Note: the PDK is modified. The flow below ran on IHP SG13G2 with a modified .lib file, in which the cells' delays, pin capacitances and power were randomly rescaled. The results are therefore not those of the original IHP SG13G2. The other PDK files (.lef, .gds, wire RC) are unchanged.

**config.mk**
```make
export PLATFORM = ihp-sg13g2
export DESIGN_NAME = dmem_port_arbiter_flat
export DESIGN_NICKNAME = d
export VERILOG_FILES = /design/src/rtl/dmem_port_arbiter_pkg.sv /design/src/rtl/dmem_port_arbiter_if.sv /design/src/rtl/dmem_port_arbiter_starve_counter.sv /design/src/rtl/dmem_port_arbiter.sv /design/src/flat_wrapper.sv
export SDC_FILE = /design/constraint.sdc
export NUM_CORES = 1
export LEC_CHECK = 0
export BUFFER_PORTS_ARGS = -buffer_cell sg13g2_buf_2
export CAP_MARGIN = 40
export CELL_PAD_IN_SITES_DETAIL_PLACEMENT = 0
export CELL_PAD_IN_SITES_GLOBAL_PLACEMENT = 2
export CORE_MARGIN = 22
export CORE_UTILIZATION = 13
export DETAILED_ROUTE_END_ITERATION = 6
export GPL_TIMING_DRIVEN = 0
export LIB_FILES = /design/modified/sg13g2_stdcell_typ_1p20V_25C.lib
export PLACE_DENSITY = 0.86
export SYNTH_ARGS = -nofsm -noshare
export SYNTH_HDL_FRONTEND = slang
export SYNTH_SLANG_ARGS = --single-unit
```
**constraint.sdc**
```tcl
create_clock -name clk -period 1.2 [get_ports clk]
set_input_delay 0.12 -clock clk [delete_from_list [all_inputs] [get_ports clk]]
set_output_delay 0.12 -clock clk [all_outputs]
set_load 0.005 [all_outputs]
```
**src/rtl/dmem_port_arbiter_pkg.sv**
```systemverilog
// Shared definitions for the data-memory port arbiter.
//   DBITS, DMEMADDRBITS, DMEMWORDBITS : bus, decode and word-offset widths
//                                       (the CPU top uses the same values)
//   MEM_ADDR_W                        : dmem word-index width
//   BUS_ERR_DATA                      : read data returned for out-of-range reads
//   arb_mode_e                        : arbitration mode decoded from the starvation count
//   in_range()                        : true when an address decodes into dmem
package dmem_port_arbiter_pkg;

  localparam int DBITS        = 32;
  localparam int DMEMADDRBITS = 16;
  localparam int DMEMWORDBITS = 2;
  localparam int MEM_ADDR_W   = DMEMADDRBITS - DMEMWORDBITS;

  localparam logic [DBITS-1:0] BUS_ERR_DATA = 32'hDEAD_DEAD;

  typedef enum logic {
    CPU_PRI   = 1'b0,  // CPU wins conflicts
    AUX_FORCE = 1'b1   // aux has waited long enough and wins conflicts
  } arb_mode_e;

  // Any set bit above the decoded range means the access misses dmem.
  function automatic logic in_range(input logic [DBITS-1:0] addr);
    return addr[DBITS-1:DMEMADDRBITS] == '0;
  endfunction

endpackage

```
**src/rtl/dmem_port_arbiter_if.sv**
```systemverilog
// One requester's view of the arbitrated data-memory port.
//   req, we, addr, wdata : request from the requester (hold until gnt)
//   gnt                  : request accepted this cycle
//   rvalid, rdata        : read completion, one cycle after a read grant
// master = requester side, slave = arbiter side.
interface dmem_port_arbiter_if;
  import dmem_port_arbiter_pkg::*;

  logic             req;
  logic             we;
  logic [DBITS-1:0] addr;
  logic [DBITS-1:0] wdata;
  logic             gnt;
  logic             rvalid;
  logic [DBITS-1:0] rdata;

  modport master (output req, we, addr, wdata, input  gnt, rvalid, rdata);
  modport slave  (input  req, we, addr, wdata, output gnt, rvalid, rdata);

endinterface

```
**src/rtl/dmem_port_arbiter_starve_counter.sv**
```systemverilog
// Saturating counter with synchronous clear, used to count how many cycles the
// aux port has been refused.
//   clk, RESET_N : clock, asynchronous active-low reset
//   clr          : return to zero at the next edge (has priority over inc)
//   inc          : count up at the next edge, holding at LIMIT
//   cnt          : current count
module starve_counter #(
  parameter int LIMIT = 4,
  parameter int WIDTH = 3
) (
  input  logic             clk,
  input  logic             RESET_N,
  input  logic             clr,
  input  logic             inc,
  output logic [WIDTH-1:0] cnt
);

  localparam logic [WIDTH-1:0] LIMIT_W = WIDTH'(LIMIT);

  if (LIMIT >= (2 ** WIDTH)) begin : g_bad_width
    $error("starve_counter: LIMIT does not fit in WIDTH bits");
  end

  // NOTE: state registers use non-blocking assignment so every flop samples
  // pre-edge values; blocking here would create order-dependent simulation.
  always_ff @(posedge clk or negedge RESET_N) begin
    if (!RESET_N) begin
      cnt <= '0;
    end else if (clr) begin
      cnt <= '0;
    end else if (inc && (cnt != LIMIT_W)) begin
      cnt <= cnt + 1'b1;
    end
  end

endmodule

```
**src/rtl/dmem_port_arbiter.sv**
```systemverilog
// Shares the single-port dmem between the CPU M stage (port 0) and the aux
// loader/debug port (port 1). The CPU normally wins; after STARVELIMIT refused
// aux cycles the aux port wins the next conflict. Reads complete one cycle
// after grant; out-of-range reads return BUS_ERR_DATA and pulse oor, and
// out-of-range writes are accepted but never reach dmem.
//   clk, RESET_N : clock, asynchronous active-low reset
//   p0, p1       : requester ports (CPU, aux)
//   oor          : pulses with rvalid when the completed read was out of range
//   mem_en       : dmem access strobe
//   mem_we       : dmem write enable
//   mem_addr     : dmem word index
//   mem_wdata    : dmem write data
//   mem_rdata    : dmem read data, valid the cycle after a read strobe
module dmem_port_arbiter
  import dmem_port_arbiter_pkg::*;
#(
  parameter int STARVELIMIT = 4,
  parameter int WAITBITS    = 3
) (
  input  logic                  clk,
  input  logic                  RESET_N,
  dmem_port_arbiter_if.slave    p0,
  dmem_port_arbiter_if.slave    p1,
  output logic                  oor,
  output logic                  mem_en,
  output logic                  mem_we,
  output logic [MEM_ADDR_W-1:0] mem_addr,
  output logic [DBITS-1:0]      mem_wdata,
  input  logic [DBITS-1:0]      mem_rdata
);

  logic [WAITBITS-1:0] wait_cnt;
  arb_mode_e           mode;
  logic                gnt0, gnt1, any_gnt;
  logic                sel_we, inr;
  logic [DBITS-1:0]    sel_addr, sel_wdata;
  logic                rd_pend0, rd_pend1, oor_pend;
  logic [DBITS-1:0]    rd_data;
  logic                unused_addr_bits;

  starve_counter #(
    .LIMIT (STARVELIMIT),
    .WIDTH (WAITBITS)
  ) u_starve (
    .clk     (clk),
    .RESET_N (RESET_N),
    .clr     (gnt1 | ~p1.req),  // a grant or a withdrawn request forfeits credit
    .inc     (p1.req & ~gnt1),
    .cnt     (wait_cnt)
  );

  // NOTE: every signal assigned in this block gets a value before any branch,
  // so no path leaves one unassigned and no latch is inferred.
  always_comb begin
    mode = (wait_cnt == WAITBITS'(STARVELIMIT)) ? AUX_FORCE : CPU_PRI;
    gnt0 = 1'b0;
    gnt1 = 1'b0;
    // Grants are combinational, so they are gated by reset to keep every
    // output low while reset is held.
    if (RESET_N) begin
      if (mode == AUX_FORCE) begin
        gnt1 = p1.req;
        gnt0 = p0.req & ~p1.req;
      end else begin
        gnt0 = p0.req;
        gnt1 = p1.req & ~p0.req;
      end
    end

    any_gnt   = gnt0 | gnt1;
    sel_we    = gnt1 ? p1.we    : p0.we;
    sel_addr  = gnt1 ? p1.addr  : p0.addr;
    sel_wdata = gnt1 ? p1.wdata : p0.wdata;
    inr       = in_range(sel_addr);

    mem_en    = any_gnt & inr;
    mem_we    = mem_en & sel_we;
    mem_addr  = any_gnt ? sel_addr[DMEMADDRBITS-1:DMEMWORDBITS] : '0;
    mem_wdata = any_gnt ? sel_wdata : '0;
  end

  // Byte offset is dropped when forming the word index.
  assign unused_addr_bits = ^sel_addr[DMEMWORDBITS-1:0];

  // Completion tracking: one read is in flight at most, so a single oor flag
  // covers both ports.
  always_ff @(posedge clk or negedge RESET_N) begin
    if (!RESET_N) begin
      rd_pend0 <= 1'b0;
      rd_pend1 <= 1'b0;
      oor_pend <= 1'b0;
    end else begin
      rd_pend0 <= gnt0 & ~p0.we;
      rd_pend1 <= gnt1 & ~p1.we;
      oor_pend <= any_gnt & ~sel_we & ~inr;
    end
  end

  assign rd_data   = oor_pend ? BUS_ERR_DATA : mem_rdata;
  assign p0.gnt    = gnt0;
  assign p1.gnt    = gnt1;
  assign p0.rvalid = rd_pend0;
  assign p1.rvalid = rd_pend1;
  assign p0.rdata  = rd_pend0 ? rd_data : '0;
  assign p1.rdata  = rd_pend1 ? rd_data : '0;
  assign oor       = oor_pend;

endmodule

```
**src/flat_wrapper.sv**
```systemverilog
// flat-port wrapper written by rule: the top's interface ports become plain ports
module dmem_port_arbiter_flat import dmem_port_arbiter_pkg::*;
#(
  parameter int STARVELIMIT = 4,
  parameter int WAITBITS    = 3
)
  (clk, RESET_N, oor, mem_en, mem_we, mem_addr, mem_wdata, mem_rdata, p0_req, p0_we, p0_addr, p0_wdata, p0_gnt, p0_rvalid, p0_rdata, p1_req, p1_we, p1_addr, p1_wdata, p1_gnt, p1_rvalid, p1_rdata);
  dmem_port_arbiter_if p0_i ();
  dmem_port_arbiter_if p1_i ();
  input  logic clk;
  input  logic RESET_N;
  output logic oor;
  output logic mem_en;
  output logic mem_we;
  output logic [MEM_ADDR_W-1:0] mem_addr;
  output logic [DBITS-1:0] mem_wdata;
  input  logic [DBITS-1:0] mem_rdata;
  input wire logic [$bits(p0_i.req)-1:0] p0_req;
  input wire logic [$bits(p0_i.we)-1:0] p0_we;
  input wire logic [$bits(p0_i.addr)-1:0] p0_addr;
  input wire logic [$bits(p0_i.wdata)-1:0] p0_wdata;
  output wire logic [$bits(p0_i.gnt)-1:0] p0_gnt;
  output wire logic [$bits(p0_i.rvalid)-1:0] p0_rvalid;
  output wire logic [$bits(p0_i.rdata)-1:0] p0_rdata;
  input wire logic [$bits(p1_i.req)-1:0] p1_req;
  input wire logic [$bits(p1_i.we)-1:0] p1_we;
  input wire logic [$bits(p1_i.addr)-1:0] p1_addr;
  input wire logic [$bits(p1_i.wdata)-1:0] p1_wdata;
  output wire logic [$bits(p1_i.gnt)-1:0] p1_gnt;
  output wire logic [$bits(p1_i.rvalid)-1:0] p1_rvalid;
  output wire logic [$bits(p1_i.rdata)-1:0] p1_rdata;
  assign p0_i.req = p0_req;
  assign p0_i.we = p0_we;
  assign p0_i.addr = p0_addr;
  assign p0_i.wdata = p0_wdata;
  assign p0_gnt = p0_i.gnt;
  assign p0_rvalid = p0_i.rvalid;
  assign p0_rdata = p0_i.rdata;
  assign p1_i.req = p1_req;
  assign p1_i.we = p1_we;
  assign p1_i.addr = p1_addr;
  assign p1_i.wdata = p1_wdata;
  assign p1_gnt = p1_i.gnt;
  assign p1_rvalid = p1_i.rvalid;
  assign p1_rdata = p1_i.rdata;
  dmem_port_arbiter #(.STARVELIMIT(STARVELIMIT), .WAITBITS(WAITBITS)) u_core (.clk(clk), .RESET_N(RESET_N), .p0(p0_i), .p1(p1_i), .oor(oor), .mem_en(mem_en), .mem_we(mem_we), .mem_addr(mem_addr), .mem_wdata(mem_wdata), .mem_rdata(mem_rdata));
endmodule
```
**ihp-sg13g2_excerpts/config.mk**
```make
# Some lines of ihp-sg13g2/config.mk
# The design's config.mk overrides what is set with ?=.
export DONT_USE_CELLS += \
sg13g2_lgcp_1 \
sg13g2_sighold \
sg13g2_slgcp_1 \
sg13g2_dfrbp_2
export MIN_ROUTING_LAYER    ?= Metal2
export MAX_ROUTING_LAYER    ?= Metal5
```
**ihp-sg13g2_excerpts/tech.lef**
```lef
# Some lines of ihp-sg13g2/lef/sg13g2_tech.lef
LAYER Metal2
  TYPE ROUTING ;
  DIRECTION VERTICAL ;
  PITCH 0.48 ;
  WIDTH 0.20 ;
END Metal2
LAYER Metal3
  TYPE ROUTING ;
  DIRECTION HORIZONTAL ;
  PITCH 0.42 ;
  WIDTH 0.20 ;
END Metal3
LAYER Metal4
  TYPE ROUTING ;
  DIRECTION VERTICAL ;
  PITCH 0.48 ;
  WIDTH 0.20 ;
END Metal4
LAYER Metal5
  TYPE ROUTING ;
  DIRECTION HORIZONTAL ;
  PITCH 0.42 ;
  WIDTH 0.20 ;
END Metal5
# Some lines of ihp-sg13g2/lef/sg13g2_stdcell.lef
SITE CoreSite
  CLASS CORE ;
  SIZE 0.48 BY 3.78 ;
END CoreSite
```
**ihp-sg13g2_excerpts/setRC.tcl**
```tcl
# Some lines of ihp-sg13g2/setRC.tcl
# kohm/um and pF/um, for estimates until the routed wires are extracted.
set_layer_rc -layer Metal2 -resistance 2.53519E-03 -capacitance 1.69121E-04
set_layer_rc -layer Metal3 -resistance 1.54329E-03 -capacitance 1.82832E-04
set_layer_rc -layer Metal4 -resistance 6.31424E-04 -capacitance 1.66454E-04
set_layer_rc -layer Metal5 -resistance 6.84051E-04 -capacitance 8.57431E-05
set_wire_rc -signal -resistance 2.07259E-03 -capacitance 1.73072E-04
set_wire_rc -clock -resistance 2.48603E-03 -capacitance 1.44812E-04
```
**ihp-sg13g2_excerpts/modified/cells.lib**
```liberty
/* modified .lib (not the original values) */
/* Excerpt of the modified library that the flow read. Cells: for some kinds of gate, the type with
   the most total area after synthesis of the first run. It also covers part of the worst setup path
   after layout of the first run. Delay tables are given for some arcs of that path, cut to the rows
   and columns near its slews and loads. Further tables are examples, with their first few index
   points only. Other cells, attributes and tables are omitted. */
/* /design/modified/sg13g2_stdcell_typ_1p20V_25C.lib (modified) */
library (sg13g2_stdcell_typ_1p20V_25C) {
  delay_model : table_lookup;
  capacitive_load_unit (1,pf);
  leakage_power_unit : "1pW";
  time_unit : "1ns";
  voltage_unit : "1V";
  nom_voltage : 1.2;
  power_lut_template (POWER_7x7ds1) {
    variable_1 : input_transition_time;
    variable_2 : total_output_net_capacitance;
  }
  lu_table_template (TIMING_DELAY_7x7ds1) {
    variable_1 : input_net_transition;
    variable_2 : total_output_net_capacitance;
  }
  cell (sg13g2_a21oi_1) {
    area : 9.072;
    cell_leakage_power : 168.281;
    pin (Y) {
      direction : "output";
      function : "!((A1*A2)+B1)";
      max_capacitance : 0.3;
      internal_power () {
        related_pin : "B1";
        rise_power (POWER_7x7ds1) {
          index_1 ("0.0186, 0.0966, 0.174");
          index_2 ("0.001, 0.0234");
          values ( \
            "0.00143311, 0.00171904", \
            "0.00139512, 0.00156001", \
            "0.00149353, 0.00151109" \
          );
        }
      }
    }
    pin (A1) {
      direction : "input";
      capacitance : 0.00253169;
    }
    pin (A2) {
      direction : "input";
      capacitance : 0.00256157;
    }
    pin (B1) {
      direction : "input";
      capacitance : 0.00241776;
    }
  }
  cell (sg13g2_a21oi_2) {
    area : 14.5152;
    pin (Y) {
      direction : "output";
      function : "!((A1*A2)+B1)";
      max_capacitance : 0.6;
      timing () {
        related_pin : "A1";
        timing_sense : negative_unate;
        timing_type : combinational;
        cell_rise (TIMING_DELAY_7x7ds1) {
          index_1 ("0.0186, 0.0966");
          index_2 ("0.001, 0.0468");
          values ( \
            "0.0341514, 0.142816", \
            "0.0538383, 0.168714" \
          );
        }
      }
    }
    pin (A1) {
      direction : "input";
      capacitance : 0.00488295;
    }
    pin (A2) {
      direction : "input";
      capacitance : 0.00510744;
    }
    pin (B1) {
      direction : "input";
      capacitance : 0.00473769;
    }
  }
  cell (sg13g2_and2_1) {
    area : 9.072;
    cell_leakage_power : 200.911;
    pin (X) {
      direction : "output";
      function : "(A*B)";
      max_capacitance : 0.3;
      timing () {
        related_pin : "A";
        timing_sense : positive_unate;
        timing_type : combinational;
        cell_rise (TIMING_DELAY_7x7ds1) {
          index_1 ("0.0186, 0.0966");
          index_2 ("0.001, 0.0234");
          values ( \
            "0.078231, 0.159397", \
            "0.116215, 0.198529" \
          );
        }
      }
    }
    pin (A) {
      direction : "input";
      capacitance : 0.00302565;
    }
    pin (B) {
      direction : "input";
      capacitance : 0.00301798;
    }
  }
  cell (sg13g2_buf_1) {
    area : 7.2576;
    cell_leakage_power : 142.309;
    pin (X) {
      direction : "output";
      function : "A";
      max_capacitance : 0.3;
    }
    pin (A) {
      direction : "input";
      capacitance : 0.00215022;
    }
  }
  cell (sg13g2_buf_4) {
    area : 14.5152;
    pin (X) {
      direction : "output";
      function : "A";
      max_capacitance : 1.2;
      timing () {
        related_pin : "A";
        timing_sense : positive_unate;
        timing_type : combinational;
        cell_fall (TIMING_DELAY_7x7ds1) {
          index_1 ("0.0186, 0.0966");
          index_2 ("0.001, 0.0936, 0.156");
          values ( \
            "0.0437112, 0.0886522, 0.113441", \
            "0.0698916, 0.115539, 0.140437" \
          );
        }
      }
    }
    pin (A) {
      direction : "input";
      capacitance : 0.00351704;
    }
  }
  cell (sg13g2_dfrbpq_1) {
    area : 48.9888;
    cell_leakage_power : 816.826;
    pin (Q) {
      direction : "output";
      function : "IQ";
      max_capacitance : 0.3;
    }
    pin (CLK) {
      direction : "input";
      capacitance : 0.00276968;
    }
    pin (D) {
      direction : "input";
      capacitance : 0.00141962;
    }
    pin (RESET_B) {
      direction : "input";
      capacitance : 0.00508666;
    }
    ff (IQ,IQN) {
      clear : "RESET_B'";
      clocked_on : "CLK";
      next_state : "D";
    }
  }
  cell (sg13g2_dfrbpq_2) {
    area : 50.8032;
    pin (Q) {
      direction : "output";
      function : "IQ";
      max_capacitance : 0.6;
      timing () {
        related_pin : "CLK";
        timing_sense : non_unate;
        timing_type : rising_edge;
        cell_fall (TIMING_DELAY_7x7ds1) {
          index_1 ("0.0186, 0.0966");
          index_2 ("0.001, 0.0468");
          values ( \
            "0.176804, 0.242919", \
            "0.216635, 0.282674" \
          );
        }
      }
    }
    pin (CLK) {
      direction : "input";
      capacitance : 0.00277906;
    }
    pin (D) {
      direction : "input";
      capacitance : 0.00142328;
    }
    pin (RESET_B) {
      direction : "input";
      capacitance : 0.00513072;
    }
    ff (IQ,IQN) {
      clear : "RESET_B'";
      clocked_on : "CLK";
      next_state : "D";
    }
  }
  cell (sg13g2_inv_1) {
    area : 5.4432;
    cell_leakage_power : 112.776;
    pin (Y) {
      direction : "output";
      function : "!(A)";
      max_capacitance : 0.3;
    }
    pin (A) {
      direction : "input";
      capacitance : 0.0031542;
    }
  }
  cell (sg13g2_inv_4) {
    area : 10.8864;
    pin (Y) {
      direction : "output";
      function : "!(A)";
      max_capacitance : 1.2;
      timing () {
        related_pin : "A";
        timing_sense : negative_unate;
        timing_type : combinational;
        cell_rise (TIMING_DELAY_7x7ds1) {
          index_1 ("0.0186, 0.0966, 0.174");
          index_2 ("0.001, 0.0936, 0.156");
          values ( \
            "0.0128667, 0.0649954, 0.0984183", \
            "0.0239208, 0.0976545, 0.132371", \
            "0.0292376, 0.123462, 0.162351" \
          );
        }
      }
    }
    pin (A) {
      direction : "input";
      capacitance : 0.0123432;
    }
  }
  cell (sg13g2_mux2_1) {
    area : 18.144;
    cell_leakage_power : 509.922;
    pin (X) {
      direction : "output";
      function : "(!S*A0)+(S*A1)";
      max_capacitance : 0.3;
      timing () {
        related_pin : "A0";
        timing_sense : positive_unate;
        timing_type : combinational;
        cell_rise (TIMING_DELAY_7x7ds1) {
          index_1 ("0.0186, 0.0966, 0.174");
          index_2 ("0.001, 0.0234, 0.039");
          values ( \
            "0.0676534, 0.128128, 0.16614", \
            "0.0980647, 0.158824, 0.196918", \
            "0.118759, 0.180283, 0.2185" \
          );
        }
      }
    }
    pin (A0) {
      direction : "input";
      capacitance : 0.00230786;
    }
    pin (A1) {
      direction : "input";
      capacitance : 0.00239423;
    }
    pin (S) {
      direction : "input";
      capacitance : 0.00419176;
    }
  }
  cell (sg13g2_nand2_1) {
    area : 7.2576;
    cell_leakage_power : 128.368;
    pin (Y) {
      direction : "output";
      function : "!(A*B)";
      max_capacitance : 0.3;
      internal_power () {
        related_pin : "B";
        rise_power (POWER_7x7ds1) {
          index_1 ("0.0186, 0.0966");
          index_2 ("0.001, 0.0234, 0.039");
          values ( \
            "0.00168797, 0.00181564, 0.00179428", \
            "0.00155596, 0.00169785, 0.00170234" \
          );
        }
      }
    }
    pin (A) {
      direction : "input";
      capacitance : 0.0026262;
    }
    pin (B) {
      direction : "input";
      capacitance : 0.00271009;
    }
  }
  cell (sg13g2_nand2b_1) {
    area : 9.072;
    pin (Y) {
      direction : "output";
      function : "!(!A_N*B)";
      max_capacitance : 0.3;
      timing () {
        related_pin : "A_N";
        timing_sense : positive_unate;
        timing_type : combinational;
        cell_fall (TIMING_DELAY_7x7ds1) {
          index_1 ("0.0186, 0.0966");
          index_2 ("0.001, 0.0234");
          values ( \
            "0.0620238, 0.157099", \
            "0.0939095, 0.189572" \
          );
        }
      }
    }
    pin (A_N) {
      direction : "input";
      capacitance : 0.00204038;
    }
    pin (B) {
      direction : "input";
      capacitance : 0.00275309;
    }
  }
  cell (sg13g2_nor2b_1) {
    area : 9.072;
    cell_leakage_power : 177.151;
    pin (Y) {
      direction : "output";
      function : "!(A+!B_N)";
      max_capacitance : 0.3;
      timing () {
        related_pin : "A";
        timing_sense : negative_unate;
        timing_type : combinational;
        cell_rise (TIMING_DELAY_7x7ds1) {
          index_1 ("0.0186, 0.0966, 0.174");
          index_2 ("0.001, 0.0234, 0.039");
          values ( \
            "0.0229593, 0.109257, 0.167866", \
            "0.0378652, 0.132184, 0.190868", \
            "0.0459006, 0.153921, 0.213531" \
          );
        }
      }
      internal_power () {
        related_pin : "B_N";
        rise_power (POWER_7x7ds1) {
          index_1 ("0.0186, 0.0966, 0.174");
          index_2 ("0.001, 0.0234");
          values ( \
            "0.0028378, 0.00294658", \
            "0.002773, 0.00291224", \
            "0.00275131, 0.0028792" \
          );
        }
      }
    }
    pin (A) {
      direction : "input";
      capacitance : 0.00315736;
    }
    pin (B_N) {
      direction : "input";
      capacitance : 0.0024472;
    }
  }
  cell (sg13g2_o21ai_1) {
    area : 9.072;
    cell_leakage_power : 181.095;
    pin (Y) {
      direction : "output";
      function : "!((A1+A2)*B1)";
      max_capacitance : 0.3;
      timing () {
        related_pin : "A1";
        timing_sense : negative_unate;
        timing_type : combinational;
        cell_rise (TIMING_DELAY_7x7ds1) {
          index_1 ("0.0186, 0.0966, 0.174");
          index_2 ("0.001, 0.0234, 0.039");
          values ( \
            "0.0614942, 0.205737, 0.304505", \
            "0.0877204, 0.235549, 0.334578", \
            "0.104773, 0.261064, 0.360455" \
          );
        }
      }
    }
    pin (A1) {
      direction : "input";
      capacitance : 0.00316926;
    }
    pin (A2) {
      direction : "input";
      capacitance : 0.00314016;
    }
    pin (B1) {
      direction : "input";
      capacitance : 0.00301705;
    }
  }
  cell (sg13g2_or4_1) {
    area : 14.5152;
    cell_leakage_power : 243.254;
    pin (X) {
      direction : "output";
      function : "(A+B+C+D)";
      max_capacitance : 0.3;
      timing () {
        related_pin : "A";
        timing_sense : positive_unate;
        timing_type : combinational;
        cell_rise (TIMING_DELAY_7x7ds1) {
          index_1 ("0.0186, 0.0966");
          index_2 ("0.001, 0.0234");
          values ( \
            "0.0425565, 0.0864303", \
            "0.0696969, 0.113474" \
          );
        }
      }
    }
    pin (A) {
      direction : "input";
      capacitance : 0.00261373;
    }
    pin (B) {
      direction : "input";
      capacitance : 0.00252212;
    }
    pin (C) {
      direction : "input";
      capacitance : 0.00248903;
    }
    pin (D) {
      direction : "input";
      capacitance : 0.00240611;
    }
  }
  cell (sg13g2_xnor2_1) {
    area : 14.5152;
    cell_leakage_power : 430.435;
    pin (Y) {
      direction : "output";
      function : "!(A^B)";
      max_capacitance : 0.3;
      timing () {
        related_pin : "A";
        timing_sense : non_unate;
        timing_type : combinational;
        cell_rise (TIMING_DELAY_7x7ds1) {
          index_1 ("0.0186, 0.0966");
          index_2 ("0.001, 0.0234, 0.039");
          values ( \
            "0.0522203, 0.178958, 0.265293", \
            "0.0786603, 0.20984, 0.296524" \
          );
        }
      }
    }
    pin (A) {
      direction : "input";
      capacitance : 0.00657749;
    }
    pin (B) {
      direction : "input";
      capacitance : 0.00595332;
    }
  }
}
```
Results with the modified .lib:
Use of the excerpt's cells after synthesis of the first run
- cells by type (cell ; count ; total area (um^2)):
    nand2_1 ; 85 ; 616.9
    nor2b_1 ; 49 ; 444.5
    a21oi_1 ; 38 ; 344.7
    dfrbpq_1 ; 6 ; 293.9
    and2_1 ; 20 ; 181.4
    a21oi_2 ; 10 ; 145.2
    buf_1 ; 17 ; 123.4
    nand2b_1 ; 3 ; 27.2
    mux2_1 ; 1 ; 18.1
    o21ai_1 ; 2 ; 18.1
    buf_4 ; 1 ; 14.5
    or4_1 ; 1 ; 14.5
    xnor2_1 ; 1 ; 14.5
    inv_1 ; 2 ; 10.9
    inv_4 ; 1 ; 10.9
    other types (10) ; 58 ; 553.4
    total ; 295 ; 2832.3

Worst setup path after layout of the first run, arc by arc
Extracted parasitics: loads include the wires, and delays are computed at the effective capacitance, not at the whole load.
- kind: register to output
- launch clock arrival: 0.0807 ns
- arc by arc (cell ; pins ; edges ; wire delay to the input (ns) ; slew at the input (ns) ; fanout ; load capacitance (pF) ; cell delay (ns) ; output arrival (ns)):
    dfrbpq_2 ; CLK->Q ; rise->fall ; 0.0000 ; 0.0138 ; 3 ; 0.0123 ; 0.1906 ; 0.2713
    nand2b_1 ; A_N->Y ; fall->fall ; 0.0002 ; 0.0341 ; 2 ; 0.0077 ; 0.0969 ; 0.3683
    o21ai_1 ; A1->Y ; fall->rise ; 0.0000 ; 0.0584 ; 1 ; 0.0040 ; 0.0947 ; 0.4631
    nand3_1 ; C->Y ; rise->fall ; 0.0000 ; 0.0762 ; 1 ; 0.0038 ; 0.0926 ; 0.5558
    buf_4 ; A->X ; fall->fall ; 0.0000 ; 0.0666 ; 2 ; 0.0280 ; 0.0729 ; 0.6287
    inv_4 ; A->Y ; fall->rise ; 0.0006 ; 0.0253 ; 4 ; 0.0240 ; 0.0271 ; 0.6564
    buf_8 ; A->X ; rise->rise ; 0.0002 ; 0.0246 ; 3 ; 0.0186 ; 0.0459 ; 0.7025
    buf_8 ; A->X ; rise->rise ; 0.0002 ; 0.0159 ; 8 ; 0.0426 ; 0.0492 ; 0.7519
    buf_8 ; A->X ; rise->rise ; 0.0009 ; 0.0233 ; 3 ; 0.0234 ; 0.0468 ; 0.7996
    buf_8 ; A->X ; rise->rise ; 0.0001 ; 0.0174 ; 8 ; 0.0585 ; 0.0541 ; 0.8538
    nand2_2 ; B->Y ; rise->fall ; 0.0008 ; 0.0285 ; 1 ; 0.0080 ; 0.0515 ; 0.9062
    a21oi_2 ; A1->Y ; fall->rise ; 0.0001 ; 0.0349 ; 1 ; 0.0031 ; 0.0434 ; 0.9496
    buf_2 ; A->X ; rise->rise ; 0.0000 ; 0.0430 ; 1 ; 0.0131 ; 0.0604 ; 1.0100
- data arrival time: 1.0103 ns
- data required time: 1.0800 ns
- slack: 0.0697 ns

Results with the modified .lib:
==> impl_metrics.yaml, run 1 <==
logic_synthesis:
  synth_compound_gate_area_share_pct: 17.9
  ys_ff_latch: 6
  ys_warn_count: 1
  synthSimpleGateAreaFrac_pct: 61.4
  synth_cell_type_count: 25
  syn_inst: 295
  syn_avg_cell_area_sq_um: 9.60
  synth_xor_area_share_pct: 1.02
  synth_area_leaders: "nand2_1 (22%), nor2b_1 (16%), a21oi_1 (12%)"
  seq_area_frac_synth_pct: 10.4
  syn_nets: 461
  synth_comb_area_leader: "simple AND/OR/NAND/NOR gates"
  synth_top_area_share_pct: 21.8
  syn_area_sq_um: 2830
  yosysTopAreaCell: "nand2_1"
  synth.area.mux_share_pct: 0.641
floorplanning:
  core_sq_um: 21200
  dieArea_sq_um: 36700
  taps: 0
  rows: 38
  dieWidth_um: 192
  initial_core_util_pct: 13.4
  die_h_um: 192
  ios: 283
hold_path:
  hp-start: "p0_we"
  hp-class: "primary input to flip-flop"
  min_to: "u_core.p0.rvalid"
  hold_depth: 2
cts:
  cts_buffers: 3
  ctsHtreeMaxLevel: 1
  root_buffer: "buf_8"
  cts_tree: "built"
  hold_buffers: 0
  cts_buffer_depth: 2
  clk-insertion-delay-late_ns: 0.08
  path_clk_slew_ns: 0.01
  cts_num_sinks: 6
critical_path:
  rrSetupSlack_ns: 0.12
  crit_top_cell: "buf_8"
  r2r-end: "u_core.u_starve.cnt[0]"
  r2r_start: "u_core.u_starve.cnt[1]"
  cp_cell_sequence: "nand2b_1 -> o21ai_1 -> nand3_1 -> buf_4 -> inv_4 -> buf_8 -> buf_8 -> buf_8 -> buf_8 -> nand2_2 -> a21oi_2 -> buf_2"
  slowest_delay_ns: 0.19
  startpoint_type: "flip-flop"
  cpMaxStageDelayCell: "dfrbpq_2"
  cp-end-kind: "primary output"
  r2r_cells: 15
  path_class: "flip-flop to primary output"
  cp.arrival_ns: 1.01
  critPathMaxFanout: 8
  cp.required_ns: 1.08
timing:
  tightest_slew_ns: 0.216
  relSlewSlack_pct: 91.4
  post-route-min-period_ns: 1.13
  max_freq_mhz: 885
  hold_viol_final: 0
  layout_setup_ws_ns: 0.0697
  finalClockSkew_ns: 0.000500
  drv_fanout: 0
  drv_slew: 0
  period_share_pct: 94.2
  setup_viol: 0
power:
  leakage_nw: 1610
  p_per_area_nw_per_um2: 177
  internal_power_w: 0.000703
  comb_power_share_pct: 54.6
  pwr-share-seq_pct: 22.1
  clkPwrFrac_pct: 23.2
  switching_power_w: 0.000319
  switching_share_pct: 31.1
  worst_ir_drop_vdd_mv: 2.32
global_routing:
  grt_pass1_wl_um: 25100
  grtUsageTotal_pct: 6.24
  grt_max_degree: 9
  antenna_found_initial: 0
  first_global_vias: 3219
  grt_remaining_overflow: 0
job:
  cap_violations: 0
route:
  ant_nets: 0
  dr.pass1.iters: 4
  drtIter0Drc: 126
  drt_drc_violations_left: 0
  vias: 2994
  viasPerCell: 4.87
  post_drt_wl_per_cell_um: 29.3
  wl_um: 18000
final_layout:
  layout_common_cells: "buf_2 (289), nand2_1 (84), nor2b_1 (49)"
  n_antenna_cell: 0
  n_fill_cell: 1534
  fin_util_pct: 27.4
  multi_input_area_sq_um: 2300
  drive_gt1_share_pct: 52.7
  final_common_cell: "buf_2"
  seq_area_sq_um: 298
  nets: 783
  syn2layout_area_growth_pct: 104
placed_design:
  pre_cts_ws_ns: -0.151
  gp_congestion: 0.652
  hpwl_um: 16300
  portBuffers: 278
status:
  outcome: "finished clean"
==> timing repair <==
action,in CTS,in global routing
pin swaps,1,3
setup buffers,19,1
setup endpoints to repair,30,29
resized for setup,6,14
==> power by group through the flow <==
stage | combinational, W | clock (W) | sequential (W)
4_1_cts | 0.000553 | 0.000240 | 0.000228
5_1_grt | 0.000617 | 0.000250 | 0.000228
3_3_place_gp | 0.000513 | 0 | 0.000227
3_5_place_dp | 0.000538 | 0 | 0.000228
2_1_floorplan | 0.000178 | 0 | 0.000225
6_report | 0.000559 | 0.000238 | 0.000226
==> metrics by stage <==
stage	instances	hold WS [ns]	TNS, ns	cell area [sq um]	power (W)
floorplan	295	0.168	0	2830	0.000403
global placement	573	0.226	0	5350	0.000740
detailed placement	597	0.228	-1.18	5530	0.000766
CTS	619	0.141	-0.000456	5780	0.00102
global route	615	0.145	-0.0117	5790	0.00110
finish	615	0.141	0	5790	0.00102
==> synthesized netlist by cell type, drive strengths merged <==
library cell	count
nand2	95
nor2b	49
a21oi	48
nor2	26
buf	24
and2	20
nor4	8
dfrbpq	6
inv	3
nand2b	3
nand3	3
nand4	2
o21ai	2
and3	1
mux2	1
nor3	1
or4	1
xnor2	1
xor2	1
==> state kept, by name, summed over array words and instances, names as in the netlist <==
register / flops
u_core.u_starve.cnt: 3
u_core.p0.rvalid: 1
u_core.p1.rvalid: 1
u_core.oor: 1
==> final cells by class <==
type | count | share of cell area (%)
sequential | 6 | 5.14
buffer | 24 | 3.92
timing repair buffer | 317 | 49.7
multi-input combinational | 262 | 39.7
clock buffer | 3 | 1.22
inverter | 3 | 0.376
==> logic make-up (layout without fill, tap and decap cells) <==
family | count (synthesis) | in the layout
and+or+nand+nor | 209 | 209
muxes | 1 | 1
xor gates and xnor gates | 2 | 2
buffers and inverters | 27 | 347
AOI/OAI and AO/OA | 50 | 50
DFF | 6 | 6
==> how the worst max path moves through the flow <==
stage	from	slack, ns	cells after the start	endpoint
6_report	u_core.u_starve.cnt[1]	0.07	12	mem_wdata[28]
5_1_grt	u_core.u_starve.cnt[1]	-0.003	10	mem_wdata[12]
4_1_cts	u_core.u_starve.cnt[1]	-0.0005	20	u_core.u_starve.cnt[0]
3_5_place_dp	u_core.u_starve.cnt[1]	-0.15	12	mem_wdata[30]
3_3_place_gp	u_core.u_starve.cnt[1]	0.16	9	mem_wdata[14]
2_1_floorplan	u_core.u_starve.cnt[1]	0.34	9	mem_addr[0]
==> worst max-delay path, delay by kind of cell, from the launching register on <==
kind / cells / cell delay, ns
compound gates: 2 / 0.13
buf+inv: 7 / 0.36
flops: 1 / 0.19
simple gates: 3 / 0.24
==> routing by layer <==
metal   wire length [um]  track usage, %  vias to the layer above
Metal5                 0               0                        -
Metal1                 -               -                     1589
Metal2              9290            14.9                     1360
Metal4               224           0.123                        0
Metal3              8490            10.4                       45
Power figures use the tool's default switching activity.
==> run 2: changes to the inputs <==
--- a/config.mk
+++ b/config.mk
@@ -7,14 +7,14 @@
 export LEC_CHECK = 0
 export BUFFER_PORTS_ARGS = -buffer_cell sg13g2_buf_2
 export CAP_MARGIN = 40
-export CELL_PAD_IN_SITES_DETAIL_PLACEMENT = 0
-export CELL_PAD_IN_SITES_GLOBAL_PLACEMENT = 2
+export CELL_PAD_IN_SITES_DETAIL_PLACEMENT = 1
+export CELL_PAD_IN_SITES_GLOBAL_PLACEMENT = 1
 export CORE_MARGIN = 22
-export CORE_UTILIZATION = 13
+export CORE_UTILIZATION = 18
 export DETAILED_ROUTE_END_ITERATION = 6
-export GPL_TIMING_DRIVEN = 0
+export GPL_TIMING_DRIVEN = 1
 export LIB_FILES = /design/modified/sg13g2_stdcell_typ_1p20V_25C.lib
-export PLACE_DENSITY = 0.86
+export PLACE_DENSITY = 0.84
 export SYNTH_ARGS = -nofsm -noshare
 export SYNTH_HDL_FRONTEND = slang
 export SYNTH_SLANG_ARGS = --single-unit
Results with the modified .lib:
==> impl_metrics.yaml, run 2 (synthesized netlist as in run 1, its figures left out) <==
power:
  power_w: 0.000908
  p_per_area_nw_per_um2: 164
  worst_ir_drop_vdd_mv: 1.53
  leakage_nw: 959
timing:
  rsz0062_at_grt: "false"
  tightest_slew_ns: 0.187
  finalClockSkew_ns: 0.00217
  drv_fanout: 0
  max_freq_mhz: 907
  drv_slew: 0
  period_share_pct: 91.8
  setup_viol: 0
  hold_ws_ns: 0.111
  post-route-min-period_ns: 1.10
  layout_setup_ws_ns: 0.0979
  relSlewSlack_pct: 92.5
  tns_ns: 0
  hold_viol_final: 0
final_layout:
  n_antenna_cell: 0
  regMostFlops: "u_core.u_starve.cnt"
  drive_gt1_share_pct: 54.3
  nets: 759
  largest_register_ffs: 3
  fin_util_pct: 35.4
  n_fill_cell: 1321
  layout_common_cells: "buf_2 (288), nand2_1 (85), nor2b_1 (49)"
  multi_input_area_sq_um: 2300
  syn2layout_area_growth_pct: 95.3
  seq_area_sq_um: 298
  final_common_cell: "buf_2"
floorplanning:
  initial_core_util_pct: 18.1
  ios: 283
  die_h_um: 169
  taps: 0
  dieWidth_um: 169
  dieArea_sq_um: 28700
  core_sq_um: 15600
  rows: 33
route:
  wl_um: 18700
  viasPerCell: 4.96
  ant_nets: 0
  wl_metal4_um: 116
  wl_metal3_um: 9580
  vias: 2931
  drt-metal2-wl_um: 8990
  drt_drc_violations_left: 0
  post_drt_wl_per_cell_um: 31.6
  drtIter0Drc: 140
  dr.pass1.iters: 4
cts:
  cts_buffers: 3
  cts_tree: "built"
  ctsHtreeMaxLevel: 1
  cts_buffer_depth: 2
  cts_num_sinks: 6
  root_buffer: "buf_4"
  clk-insertion-delay-late_ns: 0.11
  path_clk_slew_ns: 0.02
  hold_buffers: 0
status:
  outcome: "finished clean"
global_routing:
  antenna_found_initial: 0
  grtUsageTotal_pct: 8.35
  grt_remaining_overflow: 0
  grt_max_degree: 9
  first_global_vias: 3145
  grt_pass1_wl_um: 26000
critical_path:
  startpoint_type: "flip-flop"
  critPathMaxFanout: 7
  slowest_delay_ns: 0.21
  cp.arrival_ns: 0.98
  cp-end-kind: "primary output"
  cp.required_ns: 1.08
  crit_top_cell: "buf_2"
  crit_family: "buffers and inverters"
  cpMaxStageDelayCell: "dfrbpq_2"
  critPathBufInv: 4
  cp_cell_sequence: "nand2b_1 -> o21ai_1 -> nand3_1 -> buf_4 -> buf_2 -> buf_2 -> nand2_1 -> a21oi_2 -> buf_2"
  path_class: "flip-flop to primary output"
placed_design:
  portBuffers: 278
  hpwl_um: 17200
  pre_cts_ws_ns: 0.102
  gp_congestion: 0.655
job:
  cap_violations: 0
hold_path:
  hp-class: "primary input to flip-flop"
run 2: layout make-up:
| type | count | area share, % |
|---|---|---|
| Inverter | 3 | 0.394 |
| Multi-Input combinational cell | 262 | 41.6 |
| Clock buffer | 3 | 0.787 |
| Sequential cell | 6 | 5.38 |
| Timing Repair Buffer | 317 | 51.8 |
run 2: repair_timing:
| item | in CTS | in global routing |
|---|---|---|
| endpoints found under the hold margin | 0 | 0 |
| setup buffers | 0 | 2 |
| gates resized for setup | 3 | 16 |
| pin swaps | 0 | 1 |
| endpoints found under the setup margin | 2 | 48 |
run 2: path summary, 6_finish.rpt:
check,from,endpoint,slack [ns],depth (start not counted)
setup reg to reg,u_core.u_starve.cnt[1],u_core.oor,0.24,8
max in group asynchronous,RESET_N,u_core.p1.rvalid,0.85,2
hold / removal,p0_we,u_core.p0.rvalid,0.11,2
setup / recovery,u_core.u_starve.cnt[1],mem_addr[10],0.1,9
hold reg to reg,u_core.u_starve.cnt[1],u_core.u_starve.cnt[1],0.35,2
min in group asynchronous,RESET_N,u_core.u_starve.cnt[1],0.32,2
run 2: stage by stage:
step	std cells	instance area [sq um]
after floorplan	295	2830
after global placement	586	5410
after detailed placement	586	5410
after CTS	589	5460
after global routing	591	5530
final	591	5530
run 2: layer usage:
layer	GRT usage, %	vias to the layer above	share of wire, %
Metal4	0	0	0.62
Metal3	14.5	18	51
Metal5	0	-	0
Metal2	19.4	1373	48
Metal1	-	1540	-
run 2: power breakdown:
group / switching [W] / internal [W]
registers: 0.0000111 / 0.000219
logic: 0.000255 / 0.000285
clock network: 0.0000475 / 0.0000902
total: 0.000314 / 0.000593
